<file path="config.mk">
export PLATFORM = asap7
export DESIGN_NAME = aes_key_sched_ctrl
export DESIGN_NICKNAME = d
export VERILOG_FILES = /design/src/rtl/aes_pkg.sv /design/src/rtl/aes_subword.sv /design/src/rtl/aes_key_sched_ctrl.sv
export SDC_FILE = /design/constraint.sdc
export NUM_CORES = 2
export LEC_CHECK = 0
export BUFFER_PORTS_ARGS = -buffer_cell BUFx3_ASAP7_75t_R
export CORE_UTILIZATION = 35
export CORNER = BC
export DETAILED_ROUTE_END_ITERATION = 10
export PLACE_DENSITY = 0.5
export SETUP_SLACK_MARGIN = 20.0
export SLEW_MARGIN = 5
export SYNTH_ARGS = -nofsm -noshare
export SYNTH_HDL_FRONTEND = slang
export SYNTH_SLANG_ARGS = --single-unit
</file>
<file path="constraint.sdc">
# times in ps, capacitances in fF
create_clock -name clk -period 660 [get_ports clk]
set_input_delay 33 -clock clk [delete_from_list [all_inputs] [get_ports clk]]
set_output_delay 33 -clock clk [all_outputs]
set_load 5 [all_outputs]
</file>
<file path="src/rtl/aes_pkg.sv">
// Shared AES key-schedule definitions: round count, rcon seed, xtime,
// FSM state encoding and the forward S-box.
package aes_pkg;

  localparam int AES_NR = 10;
  localparam logic [7:0] RCON_INIT = 8'h01;

  typedef logic [127:0] round_key_t;

  typedef enum logic [1:0] {
    ST_IDLE   = 2'd0,
    ST_EXPAND = 2'd1,
    ST_DONE   = 2'd2
  } state_t;

  // Forward S-box, entry 0x00 in the most significant byte.
  localparam logic [2047:0] SBOX_TABLE = {
    128'h637c777bf26b6fc53001672bfed7ab76, 128'hca82c97dfa5947f0add4a2af9ca472c0,
    128'hb7fd9326363ff7cc34a5e5f171d83115, 128'h04c723c31896059a071280e2eb27b275,
    128'h09832c1a1b6e5aa0523bd6b329e32f84, 128'h53d100ed20fcb15b6acbbe394a4c58cf,
    128'hd0efaafb434d338545f9027f503c9fa8, 128'h51a3408f929d38f5bcb6da2110fff3d2,
    128'hcd0c13ec5f974417c4a77e3d645d1973, 128'h60814fdc222a908846eeb814de5e0bdb,
    128'he0323a0a4906245cc2d3ac629195e479, 128'he7c8376d8dd54ea96c56f4ea657aae08,
    128'hba78252e1ca6b4c6e8dd741f4bbd8b8a, 128'h703eb5664803f60e613557b986c11d9e,
    128'he1f8981169d98e949b1e87e9ce5528df, 128'h8ca1890dbfe6426841992d0fb054bb16
  };

  // GF(2^8) multiply by x, used to advance rcon each round.
  function automatic logic [7:0] xtime(input logic [7:0] b);
    return {b[6:0], 1'b0} ^ (b[7] ? 8'h1b : 8'h00);
  endfunction

  function automatic logic [7:0] sbox(input logic [7:0] x);
    logic [10:0] pos;
    pos = 11'd2047 - {x, 3'b000};
    return SBOX_TABLE[pos -: 8];
  endfunction

endpackage

</file>
<file path="src/rtl/aes_subword.sv">
// SubWord(RotWord(w)) for the key schedule: four S-box lookups on a rotated word.
module aes_subword
  import aes_pkg::*;
(
  input  logic [31:0] w_in,
  output logic [31:0] w_out
);

  logic [31:0] rot;

  // Rotate left by one byte, then substitute each byte.
  always_comb begin
    rot   = {w_in[23:0], w_in[31:24]};
    w_out = {sbox(rot[31:24]), sbox(rot[23:16]), sbox(rot[15:8]), sbox(rot[7:0])};
  end

endmodule

</file>
<file path="src/rtl/aes_key_sched_ctrl.sv">
// AES-128 key-schedule controller: accepts a cipher key, expands one round key
// per cycle into an 11-entry store, and serves registered reads by round index.
// Handshake: a key is taken on any rising edge where key_valid && key_ready;
// key_ready is low only while expanding, and the source must hold key_in
// stable until that edge since it is not latched beforehand.
module aes_key_sched_ctrl
  import aes_pkg::*;
#(
  parameter int NUM_ROUNDS = 10,
  parameter int IDX_W      = 4
) (
  input  logic             clk,
  input  logic             rst_n,
  input  logic [127:0]     key_in,
  input  logic             key_valid,
  output logic             key_ready,
  output logic             busy,
  output logic             keys_valid,
  input  logic             rd_en,
  input  logic [IDX_W-1:0] rd_idx,
  output logic [127:0]     rd_key,
  output logic             rd_hit,
  output logic             rd_err
);

  localparam logic [3:0] LAST_ROUND = 4'(NUM_ROUNDS);

  state_t      state_q, state_d;
  logic [3:0]  round_q, round_d;
  logic [7:0]  rcon_q, rcon_d;
  round_key_t  work_q, work_d;
  round_key_t  rk_q [0:NUM_ROUNDS];
  round_key_t  rk_d [0:NUM_ROUNDS];
  logic [127:0] rd_key_q, rd_key_d;
  logic        rd_hit_q, rd_hit_d;
  logic        rd_err_q, rd_err_d;

  logic [31:0] sub_w;
  logic [31:0] temp, n0, n1, n2, n3;
  logic        accept;

  aes_subword u_subword (
    .w_in  (work_q[31:0]),
    .w_out (sub_w)
  );

  // Outputs derived directly from the registered state.
  always_comb begin
    key_ready  = (state_q != ST_EXPAND);
    busy       = (state_q == ST_EXPAND);
    keys_valid = (state_q == ST_DONE);
    rd_key     = rd_key_q;
    rd_hit     = rd_hit_q;
    rd_err     = rd_err_q;
  end

  // Next-state: key accept, one expansion step per cycle, and the read port.
  always_comb begin
    state_d  = state_q;
    round_d  = round_q;
    rcon_d   = rcon_q;
    work_d   = work_q;
    rk_d     = rk_q;
    rd_key_d = rd_key_q;
    rd_hit_d = 1'b0;
    rd_err_d = 1'b0;
    accept   = key_valid && key_ready;

    temp = sub_w ^ {rcon_q, 24'h0};
    n0   = work_q[127:96] ^ temp;
    n1   = work_q[95:64]  ^ n0;
    n2   = work_q[63:32]  ^ n1;
    n3   = work_q[31:0]   ^ n2;

    if (accept) begin
      rk_d[0] = key_in;
      work_d  = key_in;
      state_d = ST_EXPAND;
      round_d = 4'd1;
      rcon_d  = RCON_INIT;
    end else if (state_q == ST_EXPAND) begin
      work_d = {n0, n1, n2, n3};
      for (int i = 1; i <= NUM_ROUNDS; i++) begin
        if (round_q == 4'(i)) rk_d[i] = {n0, n1, n2, n3};
      end
      round_d = round_q + 4'd1;
      rcon_d  = xtime(rcon_q);
      if (round_q == LAST_ROUND) state_d = ST_DONE;
    end

    // Reads see the store as it was before this edge; no write bypass.
    if (rd_en) begin
      rd_key_d = '0;
      for (int i = 0; i <= NUM_ROUNDS; i++) begin
        if (rd_idx == IDX_W'(i)) rd_key_d = rk_q[i];
      end
      rd_err_d = (rd_idx > IDX_W'(AES_NR));
      case (state_q)
        ST_EXPAND: rd_hit_d = (rd_idx < IDX_W'(round_q));
        ST_DONE:   rd_hit_d = (rd_idx <= IDX_W'(AES_NR));
        default:   rd_hit_d = 1'b0;
      endcase
    end
  end

  // State, working register, key store and read registers.
  always_ff @(posedge clk or negedge rst_n) begin
    if (!rst_n) begin
      state_q  <= ST_IDLE;
      round_q  <= '0;
      rcon_q   <= RCON_INIT;
      work_q   <= '0;
      for (int i = 0; i <= NUM_ROUNDS; i++) rk_q[i] <= '0;
      rd_key_q <= '0;
      rd_hit_q <= 1'b0;
      rd_err_q <= 1'b0;
    end else begin
      state_q  <= state_d;
      round_q  <= round_d;
      rcon_q   <= rcon_d;
      work_q   <= work_d;
      for (int i = 0; i <= NUM_ROUNDS; i++) rk_q[i] <= rk_d[i];
      rd_key_q <= rd_key_d;
      rd_hit_q <= rd_hit_d;
      rd_err_q <= rd_err_d;
    end
  end

endmodule
</file>
<file path="asap7_excerpts/config.mk">
# Some lines of asap7/config.mk
# The design's config.mk overrides what is set with ?=.
export DONT_USE_CELLS          = *x1p*_ASAP7* *xp*_ASAP7*
export DONT_USE_CELLS          += SDF* ICG*
export PLACE_DENSITY ?= 0.60
export MIN_ROUTING_LAYER       ?= M2
export MIN_CLK_ROUTING_LAYER   ?= M4
export MAX_ROUTING_LAYER       ?= M7
</file>
<file path="asap7_excerpts/tech.lef">
# Some lines of asap7/lef/asap7_tech_1x_201209.lef
LAYER M1
  TYPE ROUTING ;
  DIRECTION VERTICAL ;
  PITCH 0.036 ;
  WIDTH 0.018 ;
END M1
LAYER M2
  TYPE ROUTING ;
  DIRECTION HORIZONTAL ;
  WIDTH 0.018 ;
  PITCH 0.045 0.036 ;
END M2
LAYER M3
  TYPE ROUTING ;
  DIRECTION VERTICAL ;
  PITCH 0.036 ;
  WIDTH 0.018 ;
END M3
LAYER M4
  TYPE ROUTING ;
  DIRECTION HORIZONTAL ;
  PITCH 0.048 ;
  WIDTH 0.024 ;
END M4
LAYER M5
  TYPE ROUTING ;
  DIRECTION VERTICAL ;
  PITCH 0.048 ;
  WIDTH 0.024 ;
END M5
LAYER M6
  TYPE ROUTING ;
  DIRECTION HORIZONTAL ;
  PITCH 0.064 ;
  WIDTH 0.032 ;
END M6
LAYER M7
  TYPE ROUTING ;
  DIRECTION VERTICAL ;
  PITCH 0.064 ;
  WIDTH 0.032 ;
  TYPE ROUTING ;
  DIRECTION VERTICAL ;
END M7
# Some lines of asap7/lef/asap7sc7p5t_28_R_1x_220121a.lef
SITE asap7sc7p5t
  CLASS CORE ;
  SIZE 0.054 BY 0.270 ;
END asap7sc7p5t
</file>
<file path="asap7_excerpts/setRC.tcl">
# Some lines of asap7/setRC.tcl
# Resistance in kohm and capacitance in fF, per um of wire. Final timing uses extracted values instead.
set_layer_rc -layer M2 -resistance 4.62311E-02 -capacitance 1.84542E-01
set_layer_rc -layer M3 -resistance 3.63251E-02 -capacitance 1.53955E-01
set_layer_rc -layer M4 -resistance 2.03083E-02 -capacitance 1.89434E-01
set_layer_rc -layer M5 -resistance 1.93005E-02 -capacitance 1.71593E-01
set_layer_rc -layer M6 -resistance 1.18619E-02 -capacitance 1.76146E-01
set_layer_rc -layer M7 -resistance 1.25311E-02 -capacitance 1.47030E-01
set_wire_rc -signal -resistance 3.23151E-02 -capacitance 1.73323E-01
set_wire_rc -clock -resistance 5.13971E-02 -capacitance 1.44549E-01
</file>
<file path="asap7_excerpts/cells.lib">
/* An excerpt, not the whole library; the values are those that the flow read. It holds, for a
   selection of cell families, the type with the most total area after synthesis. It also covers
   part of the worst setup path after synthesis. Delay tables are given for some arcs of that path.
   Further tables are examples, with their first few index points only. Units and nominal
   conditions, the same in each file, are given once. Everything else is left out. */
/* asap7/lib/NLDM/asap7sc7p5t_AO_RVT_FF_nldm_211120.lib.gz */
library (asap7sc7p5t_AO_RVT_FF_nldm_211120) {
  delay_model : table_lookup;
  capacitive_load_unit (1,ff);
  leakage_power_unit : "1pW";
  time_unit : "1ps";
  voltage_unit : "1V";
  nom_temperature : 0;
  nom_voltage : 0.77;
  operating_conditions (PVT_0P77V_0C) {
    process : 1;
    temperature : 0;
    voltage : 0.77;
  }
  power_lut_template (power_template_7x7_x1) {
    variable_1 : input_transition_time;
    variable_2 : total_output_net_capacitance;
  }
  cell (AO21x1_ASAP7_75t_R) {
    area : 0.08748;
    leakage_power () {
      value : 82.0151;
    }
    pin (Y) {
      direction : output;
      function : "(A1 * A2) + (B)";
      max_capacitance : 46.08;
      internal_power () {
        related_pin : "B";
        when : "(!A1 * !A2)";
        rise_power (power_template_7x7_x1) {
          index_1 ("5, 10, 20");
          index_2 ("0.72, 1.44");
          values ( \
            "0.124563, 0.130423", \
            "0.118582, 0.123404", \
            "0.11508, 0.119451" \
          );
        }
      }
    }
    pin (A1) {
      direction : input;
      capacitance : 0.620008;
    }
    pin (A2) {
      direction : input;
      capacitance : 0.634173;
    }
    pin (B) {
      direction : input;
      capacitance : 0.634463;
    }
  }
}
/* asap7/lib/NLDM/asap7sc7p5t_OA_RVT_FF_nldm_211120.lib.gz */
library (asap7sc7p5t_OA_RVT_FF_nldm_211120) {
  lu_table_template (delay_template_7x7_x1) {
    variable_1 : input_net_transition;
    variable_2 : total_output_net_capacitance;
  }
  cell (OA21x2_ASAP7_75t_R) {
    area : 0.10206;
    leakage_power () {
      value : 118.393;
    }
    pin (Y) {
      direction : output;
      function : "(A1 * B) + (A2 * B)";
      max_capacitance : 92.16;
      timing () {
        related_pin : "A1";
        timing_sense : positive_unate;
        timing_type : combinational;
        cell_rise (delay_template_7x7_x1) {
          index_1 ("5, 10, 20, 40, 80, 160, 320");
          index_2 ("1.44, 2.88, 5.76, 11.52, 23.04, 46.08, 92.16");
          values ( \
            "15.7801, 18.3333, 22.7067, 30.6648, 46.0091, 76.4574, 137.218", \
            "17.2546, 19.8084, 24.1784, 32.1385, 47.4927, 77.9388, 138.706", \
            "20.0816, 22.6091, 26.9702, 34.9336, 50.287, 80.7305, 141.501", \
            "24.225, 26.8158, 31.2289, 39.2793, 54.6635, 85.1009, 145.87", \
            "29.7245, 32.3504, 36.7253, 44.8101, 60.2376, 90.7811, 151.581", \
            "36.7667, 39.6099, 44.1351, 52.1451, 67.4722, 97.9856, 158.933", \
            "45.6464, 48.9037, 53.8097, 61.9531, 77.3175, 107.738, 168.625" \
          );
        }
      }
    }
    pin (A1) {
      direction : input;
      capacitance : 0.618357;
    }
    pin (A2) {
      direction : input;
      capacitance : 0.64849;
    }
    pin (B) {
      direction : input;
      capacitance : 0.636321;
    }
  }
}
/* asap7/lib/NLDM/asap7sc7p5t_SIMPLE_RVT_FF_nldm_211120.lib.gz */
library (asap7sc7p5t_SIMPLE_RVT_FF_nldm_250407) {
  lu_table_template (delay_template_7x7) {
    variable_1 : input_net_transition;
    variable_2 : total_output_net_capacitance;
  }
  cell (NAND2x1_ASAP7_75t_R) {
    area : 0.08748;
    cell_leakage_power : 73.0228;
    leakage_power () {
      value : 73.0228;
    }
    pin (Y) {
      direction : output;
      function : "(!A) + (!B)";
      max_capacitance : 46.08;
    }
    pin (A) {
      direction : input;
      capacitance : 1.07898;
    }
    pin (B) {
      direction : input;
      capacitance : 1.08055;
    }
  }
  cell (OR5x1_ASAP7_75t_R) {
    area : 0.11664;
    pin (Y) {
      direction : output;
      function : "(A) + (B) + (C) + (D) + (E)";
      max_capacitance : 46.08;
      timing () {
        related_pin : "A";
        timing_sense : positive_unate;
        timing_type : combinational;
        cell_fall (delay_template_7x7) {
          index_1 ("5, 10, 20, 40, 80, 160, 320");
          index_2 ("0.72, 1.44, 2.88, 5.76, 11.52, 23.04, 46.08");
          values ( \
            "24.8194, 27.9999, 33.1568, 41.6579, 56.3827, 83.6684, 137.092", \
            "25.8202, 29.002, 34.1527, 42.6577, 57.3906, 84.6676, 138.089", \
            "28.3299, 31.511, 36.6507, 45.1517, 59.8698, 87.1713, 140.596", \
            "33.325, 36.5633, 41.723, 50.2192, 64.9971, 92.2677, 145.692", \
            "40.8286, 43.9722, 49.1674, 57.8134, 72.8704, 100.342, 153.745", \
            "52.126, 55.4229, 60.6812, 69.2225, 84.1494, 111.89, 165.642", \
            "69.5679, 73.1669, 78.7508, 87.554, 102.501, 129.991, 183.79" \
          );
        }
      }
    }
    pin (A) {
      direction : input;
      capacitance : 0.56734;
    }
    pin (B) {
      direction : input;
      capacitance : 0.522478;
    }
    pin (C) {
      direction : input;
      capacitance : 0.520474;
    }
    pin (D) {
      direction : input;
      capacitance : 0.52088;
    }
    pin (E) {
      direction : input;
      capacitance : 0.561649;
    }
  }
  cell (XNOR2x2_ASAP7_75t_R) {
    area : 0.16038;
    pin (Y) {
      direction : output;
      function : "(A * B) + (!A * !B)";
      max_capacitance : 92.16;
      timing () {
        related_pin : "B";
        timing_sense : non_unate;
        timing_type : combinational;
        cell_rise (delay_template_7x7) {
          index_1 ("5, 10, 20, 40, 80, 160, 320");
          index_2 ("1.44, 2.88, 5.76, 11.52, 23.04, 46.08, 92.16");
          values ( \
            "20.2804, 22.5535, 26.6155, 34.3538, 49.5949, 79.9903, 140.713", \
            "21.748, 24.0141, 28.081, 35.8203, 51.0566, 81.4498, 142.173", \
            "24.3823, 26.647, 30.717, 38.4573, 53.7024, 84.1071, 144.818", \
            "27.984, 30.251, 34.3231, 42.0639, 57.2969, 87.6904, 148.423", \
            "33.1852, 35.4639, 39.5367, 47.2814, 62.5536, 92.9038, 153.617", \
            "40.6356, 42.9341, 47.0218, 54.7773, 70.0252, 100.459, 161.107", \
            "51.6216, 53.9281, 58.0407, 65.8239, 81.1063, 111.496, 172.279" \
          );
        }
      }
    }
    pin (A) {
      direction : input;
      capacitance : 1.08224;
    }
    pin (B) {
      direction : input;
      capacitance : 1.01434;
    }
  }
}
/* asap7/lib/NLDM/asap7sc7p5t_SEQ_RVT_FF_nldm_220123.lib */
library (asap7sc7p5t_SEQ_RVT_FF_nldm_220123) {
  power_lut_template (passive_power_template_7x1) {
    variable_1 : input_transition_time;
  }
  cell (DFFASRHQNx1_ASAP7_75t_R) {
    area : 0.37908;
    leakage_power () {
      value : 190.671;
    }
    pin (QN) {
      direction : output;
      function : "IQN";
      max_capacitance : 46.08;
    }
    pin (CLK) {
      direction : input;
      capacitance : 0.503152;
      internal_power () {
        when : "(!D * !RESETN * !SETN * !QN)";
        rise_power (passive_power_template_7x1) {
          index_1 ("5, 10, 20");
          values ( \
            "0.3345, 0.32966, 0.324972" \
          );
        }
      }
    }
    pin (D) {
      direction : input;
      capacitance : 0.623429;
    }
    pin (RESETN) {
      direction : input;
      capacitance : 0.802909;
    }
    pin (SETN) {
      direction : input;
      capacitance : 1.16446;
    }
    ff (IQN,IQNN) {
      clear : "!SETN";
      clocked_on : "CLK";
      next_state : "!D";
      preset : "!RESETN";
    }
  }
}
</file>
### After elaboration in Yosys (flattened, before gate mapping)

Index checks and enable logic that the tools add are counted.

| storage, ports and cells | value |
|---|---|
| register bits | 1680 |

| cells by class | value |
|---|---|
| add/sub/neg operators | 5 |
| magnitude comparators | 3 |
| eq/ne operators | 23 |
| shifts and indexed selects | 4 |
| mux-type cells | 24 |
| bitwise logic cells | 7 |
| reduce and logical (&&, ||, !) cells | 15 |

Operator list:

| kind | count |
|---|---|
| $shiftx A2055 B12 Y8 const A | 4 |
| $mux W128 | 13 |
| $xor A32 B32 Y32 | 5 |
| $sub A11 B11 Y11 const A | 4 |
| $eq A4 B3 Y1 const B | 8 |
| $reduce_and A3 Y1 | 10 |
| $eq A4 B4 Y1 const B | 6 |
| $eq A4 B2 Y1 const B | 4 |
| $mux W8 | 2 |
| $eq A4 B1 Y1 const B | 2 |
| $mux W4 | 2 |
| $xor A8 B5 Y8 | 1 |
| $mux W2 | 3 |
| $mux W5 | 1 |
| $add A4 B1 Y4 const B | 1 |
| $gt A4 B4 Y1 const B | 1 |
| $le A4 B4 Y1 const B | 1 |
| $logic_not A4 Y1 | 1 |
| $lt A4 B4 Y1 | 1 |
| $reduce_bool A2 Y1 | 2 |
| $eq A2 B1 Y1 const B | 1 |
| $eq A2 B2 Y1 const B | 1 |
| $mux W1 | 2 |
| $ne A2 B1 Y1 const B | 1 |
| other kinds (4) | 4 |

### Depth between registers and ports, before layout

| logic depth | value |
|---|---|
| word-level depth | 12 |
| gate-level depth with buffers | 15 |
| depth with buffers taken out | 11 |

### By module

From an unflattened synthesis, not the netlist that was laid out.

| unflattened totals | value |
|---|---|
| cell total of the unflattened synthesis | 9878 |
| area, all modules | 1424.743 µm² |

Modules (own cells, without submodules):

| module | times used | cells an instance | area an instance (µm²) |
|---|---|---|---|
| aes_key_sched_ctrl | 1 | 7699 | 1205.343 |
| aes_subword | 1 | 2179 | 219.400 |

### Worst setup path after synthesis

No wires, ideal clock.

| path | value |
|---|---|
| path type | reg-to-reg |
| start | register work_q[19] |
| end | register rk_q[1053] (netlist bit) |
| arrival | 334.2 ps |
| required time | 645.3 ps |
| path slack | 311.2 ps |
| stages on the path, launching flop included | 14 |
| buffers on the path | 4 |
| period minus slack after synthesis | 348.8 ps |
| cells stage by stage | DFFASRHQNx1 BUFx3 BUFx4f BUFx2 AO21x1 OA221x2 OR5x1 AOI211x1 AO31x2 XNOR2x2 XNOR2x2 XNOR2x2 BUFx3 OA21x2 |

| between the ends | value |
|---|---|
| cells in the longest elaborated chain, start to end | 7 |

Ends and longest elaborated chain:

| element | line | text |
|---|---|---|
| from (decl) | aes_key_sched_ctrl.sv:31 | `round_key_t work_q, work_d;` |
| from (signal assigned) | aes_key_sched_ctrl.sv:121 | `work_q <= work_d;` |
| $sub A11 B11 Y11 | aes_pkg.sv:35 | `pos = 11'd2047 - {x, 3'b000};` |
| $shiftx A2055 B12 Y8 | aes_pkg.sv:36 | `return SBOX_TABLE[pos -: 8];` |
| $xor A32 B32 Y32 | aes_key_sched_ctrl.sv:69 | `temp = sub_w ^ {rcon_q, 24'h0};` |
| $xor A32 B32 Y32 | aes_key_sched_ctrl.sv:70 | `n0 = work_q[127:96] ^ temp;` |
| $xor A32 B32 Y32 | aes_key_sched_ctrl.sv:71 | `n1 = work_q[95:64] ^ n0;` |
| $xor A32 B32 Y32 | aes_key_sched_ctrl.sv:72 | `n2 = work_q[63:32] ^ n1;` |
| $xor A32 B32 Y32 | aes_key_sched_ctrl.sv:73 | `n3 = work_q[31:0] ^ n2;` |
| to (decl) | aes_key_sched_ctrl.sv:32 | `round_key_t rk_q [0:NUM_ROUNDS];` |

No other way between the ends.
A chain may end at the register's enable or synchronous reset.

### Worst setup path after layout

| path | value |
|---|---|
| start | register work_q[11] |
| end | register rk_q[21] (netlist bit) |

Same word-level chain as after synthesis.

### Cells and area after synthesis, for the excerpt's cell types

Cells by type:

| cell type | count | area of all instances (µm²) |
|---|---|---|
| DFFASRHQNx1 | 1680 | 636.854 |
| AO21x1 | 1276 | 111.624 |
| OA21x2 | 989 | 100.937 |
| NAND2x1 | 957 | 83.718 |
| XNOR2x2 | 131 | 21.010 |
| OR5x1 | 15 | 1.750 |
| other types (44) | 4425 | 444.311 |
| all cells | 9473 | 1400.205 |

### Worst setup path after synthesis, arc by arc

No wires, ideal clock.

| start of the path | value |
|---|---|
| path type | reg-to-reg |
| clock arrival at the launching flip-flop | 0.0 ps |

Arcs:

| cell type | arc | edges | slew at the input (ps) | load (fF) | arc delay (ps) | arrival at the output (ps) |
|---|---|---|---|---|---|---|
| DFFASRHQNx1 | CLK->QN | rise->fall | 0.0 | 4.35 | 50.2 | 50.2 |
| BUFx3 | A->Y | fall->fall | 33.8 | 8.44 | 26.8 | 77.0 |
| BUFx4f | A->Y | fall->fall | 17.7 | 7.89 | 20.4 | 97.4 |
| BUFx2 | A->Y | fall->fall | 13.3 | 5.65 | 21.9 | 119.3 |
| AO21x1 | B->Y | fall->fall | 17.1 | 1.01 | 18.5 | 137.8 |
| OA221x2 | A2->Y | fall->fall | 8.8 | 0.57 | 26.0 | 163.7 |
| OR5x1 | A->Y | fall->fall | 7.9 | 1.00 | 26.6 | 190.4 |
| AOI211x1 | A2->Y | fall->rise | 12.9 | 1.00 | 11.9 | 202.2 |
| AO31x2 | B->Y | rise->rise | 19.0 | 1.01 | 20.5 | 222.7 |
| XNOR2x2 | B->Y | rise->fall | 8.7 | 2.14 | 26.7 | 249.5 |
| XNOR2x2 | B->Y | fall->rise | 10.3 | 4.61 | 26.5 | 276.0 |
| XNOR2x2 | A->Y | rise->rise | 18.2 | 1.26 | 23.3 | 299.3 |
| BUFx3 | A->Y | rise->rise | 8.5 | 6.14 | 17.6 | 316.8 |
| OA21x2 | A1->Y | rise->rise | 15.4 | 0.62 | 17.3 | 334.2 |

| end of the path | value |
|---|---|
| arrival | 334.2 ps |
| required time | 645.3 ps |
| path slack | 311.2 ps |

==> qor.yml <==
synth_most_common_cell: "DFFASRHQNx1"
clock_skew_ps: 16.2
grt_util_all_layers_pct: 13.4
die_y_um: 65.3
dpl_worst_slack_ps: 111
viasPerCell: 9.05
cp_max_fo: 67
yosys_warnings: 1
cts_made_buffers: 97
start_util_pct: 35.2
clk_latency_ps: 106
io_pins: 269
rsz0062_at_grt: "no"
arrival_ps: 700
die-area_sq_um: 4260
status: "complete, but fails checks"
fp.dieW_um: 65.3
routed_wl_um: 49600
cts_tree: "done"
postSynth.asyncResetShare_pct: 100
syn_area_sq_um: 1400
critPathCaptureType: "register"
worst_pin_slew_ps: 343
first_pass_iters: 5
setup_viol: 0
fin_cells: 12400
cp.required_ps: 740
nets: 11800
num_rows: 233
drc_errors: 0
relSlewSlack_pct: -7.23
yosysUniqueCellTypes: 50
dp_hpwl_um: 31000
gp_congestion: 0.627
crit_chain: "BUFx6f -> NAND2x1 -> OA22x2 -> OA222x2 -> AOI221x1 -> AO21x1 -> XOR2x2 -> XNOR2x1 -> XNOR2x2 -> XNOR2x2 -> AO21x1"
ctsResizeCount: 0
synthCells: 9473
synthFlopType: "DFFASRHQNx1"
ant_nets: 0
first_iter_violations: 3260
max_freq_ghz: 1.61
ys_top_cells_by_area: "DFFASRHQNx1 45%, AO21x1 8.0%, OA21x2 7.2%, NAND2x1 6.0%, NOR2x1 5.5%"
critPathMaxStageDelay_ps: 96
clock_sinks: 1680
finish.utilization_pct: 39.8
grt_pass1_vias: 93000
antenna_cells: 0
timing.final.crit_share_pct: 94.0
p_leak_nw: 801
dpl.cell_count: 11400
area_delta_synth_final_pct: 13.1
clockBufferDepth: 4
io_buffers: 268
path_clk_slew_ps: 18
worstSetupPathType: "register to register"
crit_path_start_kind: "register"
grt_max_degree: 116
violations: "slew limit"
vdd_drop_max_mv: 7.39
max_cap_violations: 0
grt_overflow: 0
drive_gt1_share_pct: 33.2
cp_slowest_cell: "NAND2x1"
yosys-top-cells-count: "1,680 x DFFASRHQNx1, 1,276 x AO21x1, 989 x OA21x2, 957 x NAND2x1"
cts_htree_levels: 3
synth.avg_cell_area_sq_um: 0.148
finalSetupTns_ps: 0
root_buffer: "BUFx16f"
wl_per_cell_um: 4.00
hold_path_class: "input pin to register"
powerDensity_nw_per_um2: 18900
grt_pass1_wl_um: 68100
period_needed_ps: 620
setup_slack_ps: 39.5
core-area_sq_um: 3970
num_vias: 112000
synth_top_area_share_pct: 45.5
hold_violations: 0
final-max-slew-violation-count: 29
synth_seq_cells: 1680
seq_area_frac_synth_pct: 45.5
yosys.area.top_type: "DFFASRHQNx1"
[critical path, delay by kind of cell (launching register included)]
| family | cells | cell delay [ps] |
|---|---|---|
| flops | 1 | 58 |
| compound gates | 5 | 116 |
| xor+xnor | 4 | 190 |
| simple gates | 1 | 96 |
| buf+inv | 1 | 26 |
[state kept, by name, indices dropped and copies added, names as in the netlist]
name     flops
rk_q      1408
rd_err       1
rcon_q       8
rd_hit       1
state_q      2
work_q     128
rd_key     128
round_q      4
[layer usage]
layer | global-route usage [%] | part of all wire [%] | wire (um) | vias up
M7 | 0 | 0 | 0 | -
M6 | 0 | 0.014 | 7 | 0
M5 | 2.23 | 2.8 | 1370 | 12
M1 | - | - | - | 36100
M4 | 4.25 | 13 | 6320 | 881
M3 | 27.1 | 48 | 24000 | 9464
M2 | 31.8 | 36 | 17900 | 65700
[cell type report]
| class | count | area, sq um |
|---|---|---|
| clock buffers | 137 | 47.9 |
| clock inverters | 34 | 3.98 |
| inverters | 264 | 11.7 |
| well taps | 701 | 20.4 |
| flip-flops and latches | 1680 | 637 |
| repair buffers | 1359 | 111 |
| multi-input cells | 6534 | 678 |
| tie cells | 1680 | 73.5 |
| fillers | 19000 | 2390 |
[final timing paths]
check / from / end / slack, ps / cells after the start
hold / removal: key_in[32] / work_q[32] / 20 / 7
setup reg to reg: work_q[11] / rk_q[21] / 40 / 11
min in group asynchronous: rst_n / rk_q[569] / 22 / 5
max in group asynchronous: rst_n / rk_q[521] / 462 / 7
hold reg to reg: rcon_q[5] / rcon_q[6] / 39 / 1
setup / recovery: work_q[11] / rk_q[21] / 40 / 11
[kinds of logic after synthesis]
| logic type | share of synthesized area, % |
|---|---|
| flip-flops | 45.5 |
| other | 0.00312 |
| XOR/XNOR | 2.20 |
| adder cells (fa/ha/maj) | 0.0656 |
| AO/OA/AOI/OAI | 29.0 |
| AND/OR/NAND/NOR | 17.0 |
| buffers and inverters | 6.23 |
[metrics by stage]
step                      hold slack, ps  power, mW  cell area [sq um]
after CTS                         0.0151       29.8               1580
after global placement              38.2       25.7               1470
after detailed placement            38.3       25.8               1470
after global routing                12.6       30.7               1580
final                               20.0       30.0               1580
after floorplan                     7.21       23.0               1470
[cell usage in the layout, fill, tap and decap left out, types with 18 or more instances in the layout]
| master | synthesis | layout |
|---|---|---|
| AO22x1 | 26 | 26 |
| DFFASRHQNx1 | 1680 | 1680 |
| OA21x2 | 989 | 989 |
| AO222x2 | 18 | 18 |
| BUFx6f | 18 | 66 |
| AND3x1 | 135 | 130 |
| AND2x2 | 176 | 172 |
| AND4x1 | 153 | 152 |
| XNOR2x1 | 36 | 36 |
| XNOR2x2 | 131 | 131 |
| NAND2x1 | 957 | 953 |
| TIEHIx1 | 1 | 1680 |
| AOI22x1 | 27 | 27 |
| BUFx2 | 885 | 850 |
| AO21x1 | 1276 | 1274 |
| AO32x1 | 130 | 130 |
| AO221x1 | 99 | 99 |
| OA222x2 | 150 | 150 |
| OAI21x1 | 85 | 85 |
| AOI211x1 | 32 | 32 |
| INVx1 | 254 | 253 |
| NOR2x1 | 885 | 883 |
| BUFx24 | 0 | 88 |
| OR3x1 | 148 | 137 |
| OR4x1 | 59 | 54 |
| AOI21x1 | 119 | 119 |
| OA22x2 | 362 | 362 |
| OR2x2 | 114 | 112 |
| BUFx3 | 83 | 453 |
| OA211x2 | 306 | 306 |
| XOR2x2 | 22 | 22 |
[timing repair]
item	in CTS	in global routing
setup endpoints to repair	0	0
setup buffers	0	0
hold buffers	836	0
endpoints found under the hold margin	522	0
[power breakdown]
| group | leakage (nW) | internal, mW | total, mW | switching, mW |
|---|---|---|---|---|
| clock network | 51.5 | 2.20 | 3.69 | 1.49 |
| registers | 196 | 6.51 | 7.99 | 1.47 |
| logic | 554 | 7.87 | 18.3 | 10.5 |
Note: power is estimated with default switching activity, not from simulation.
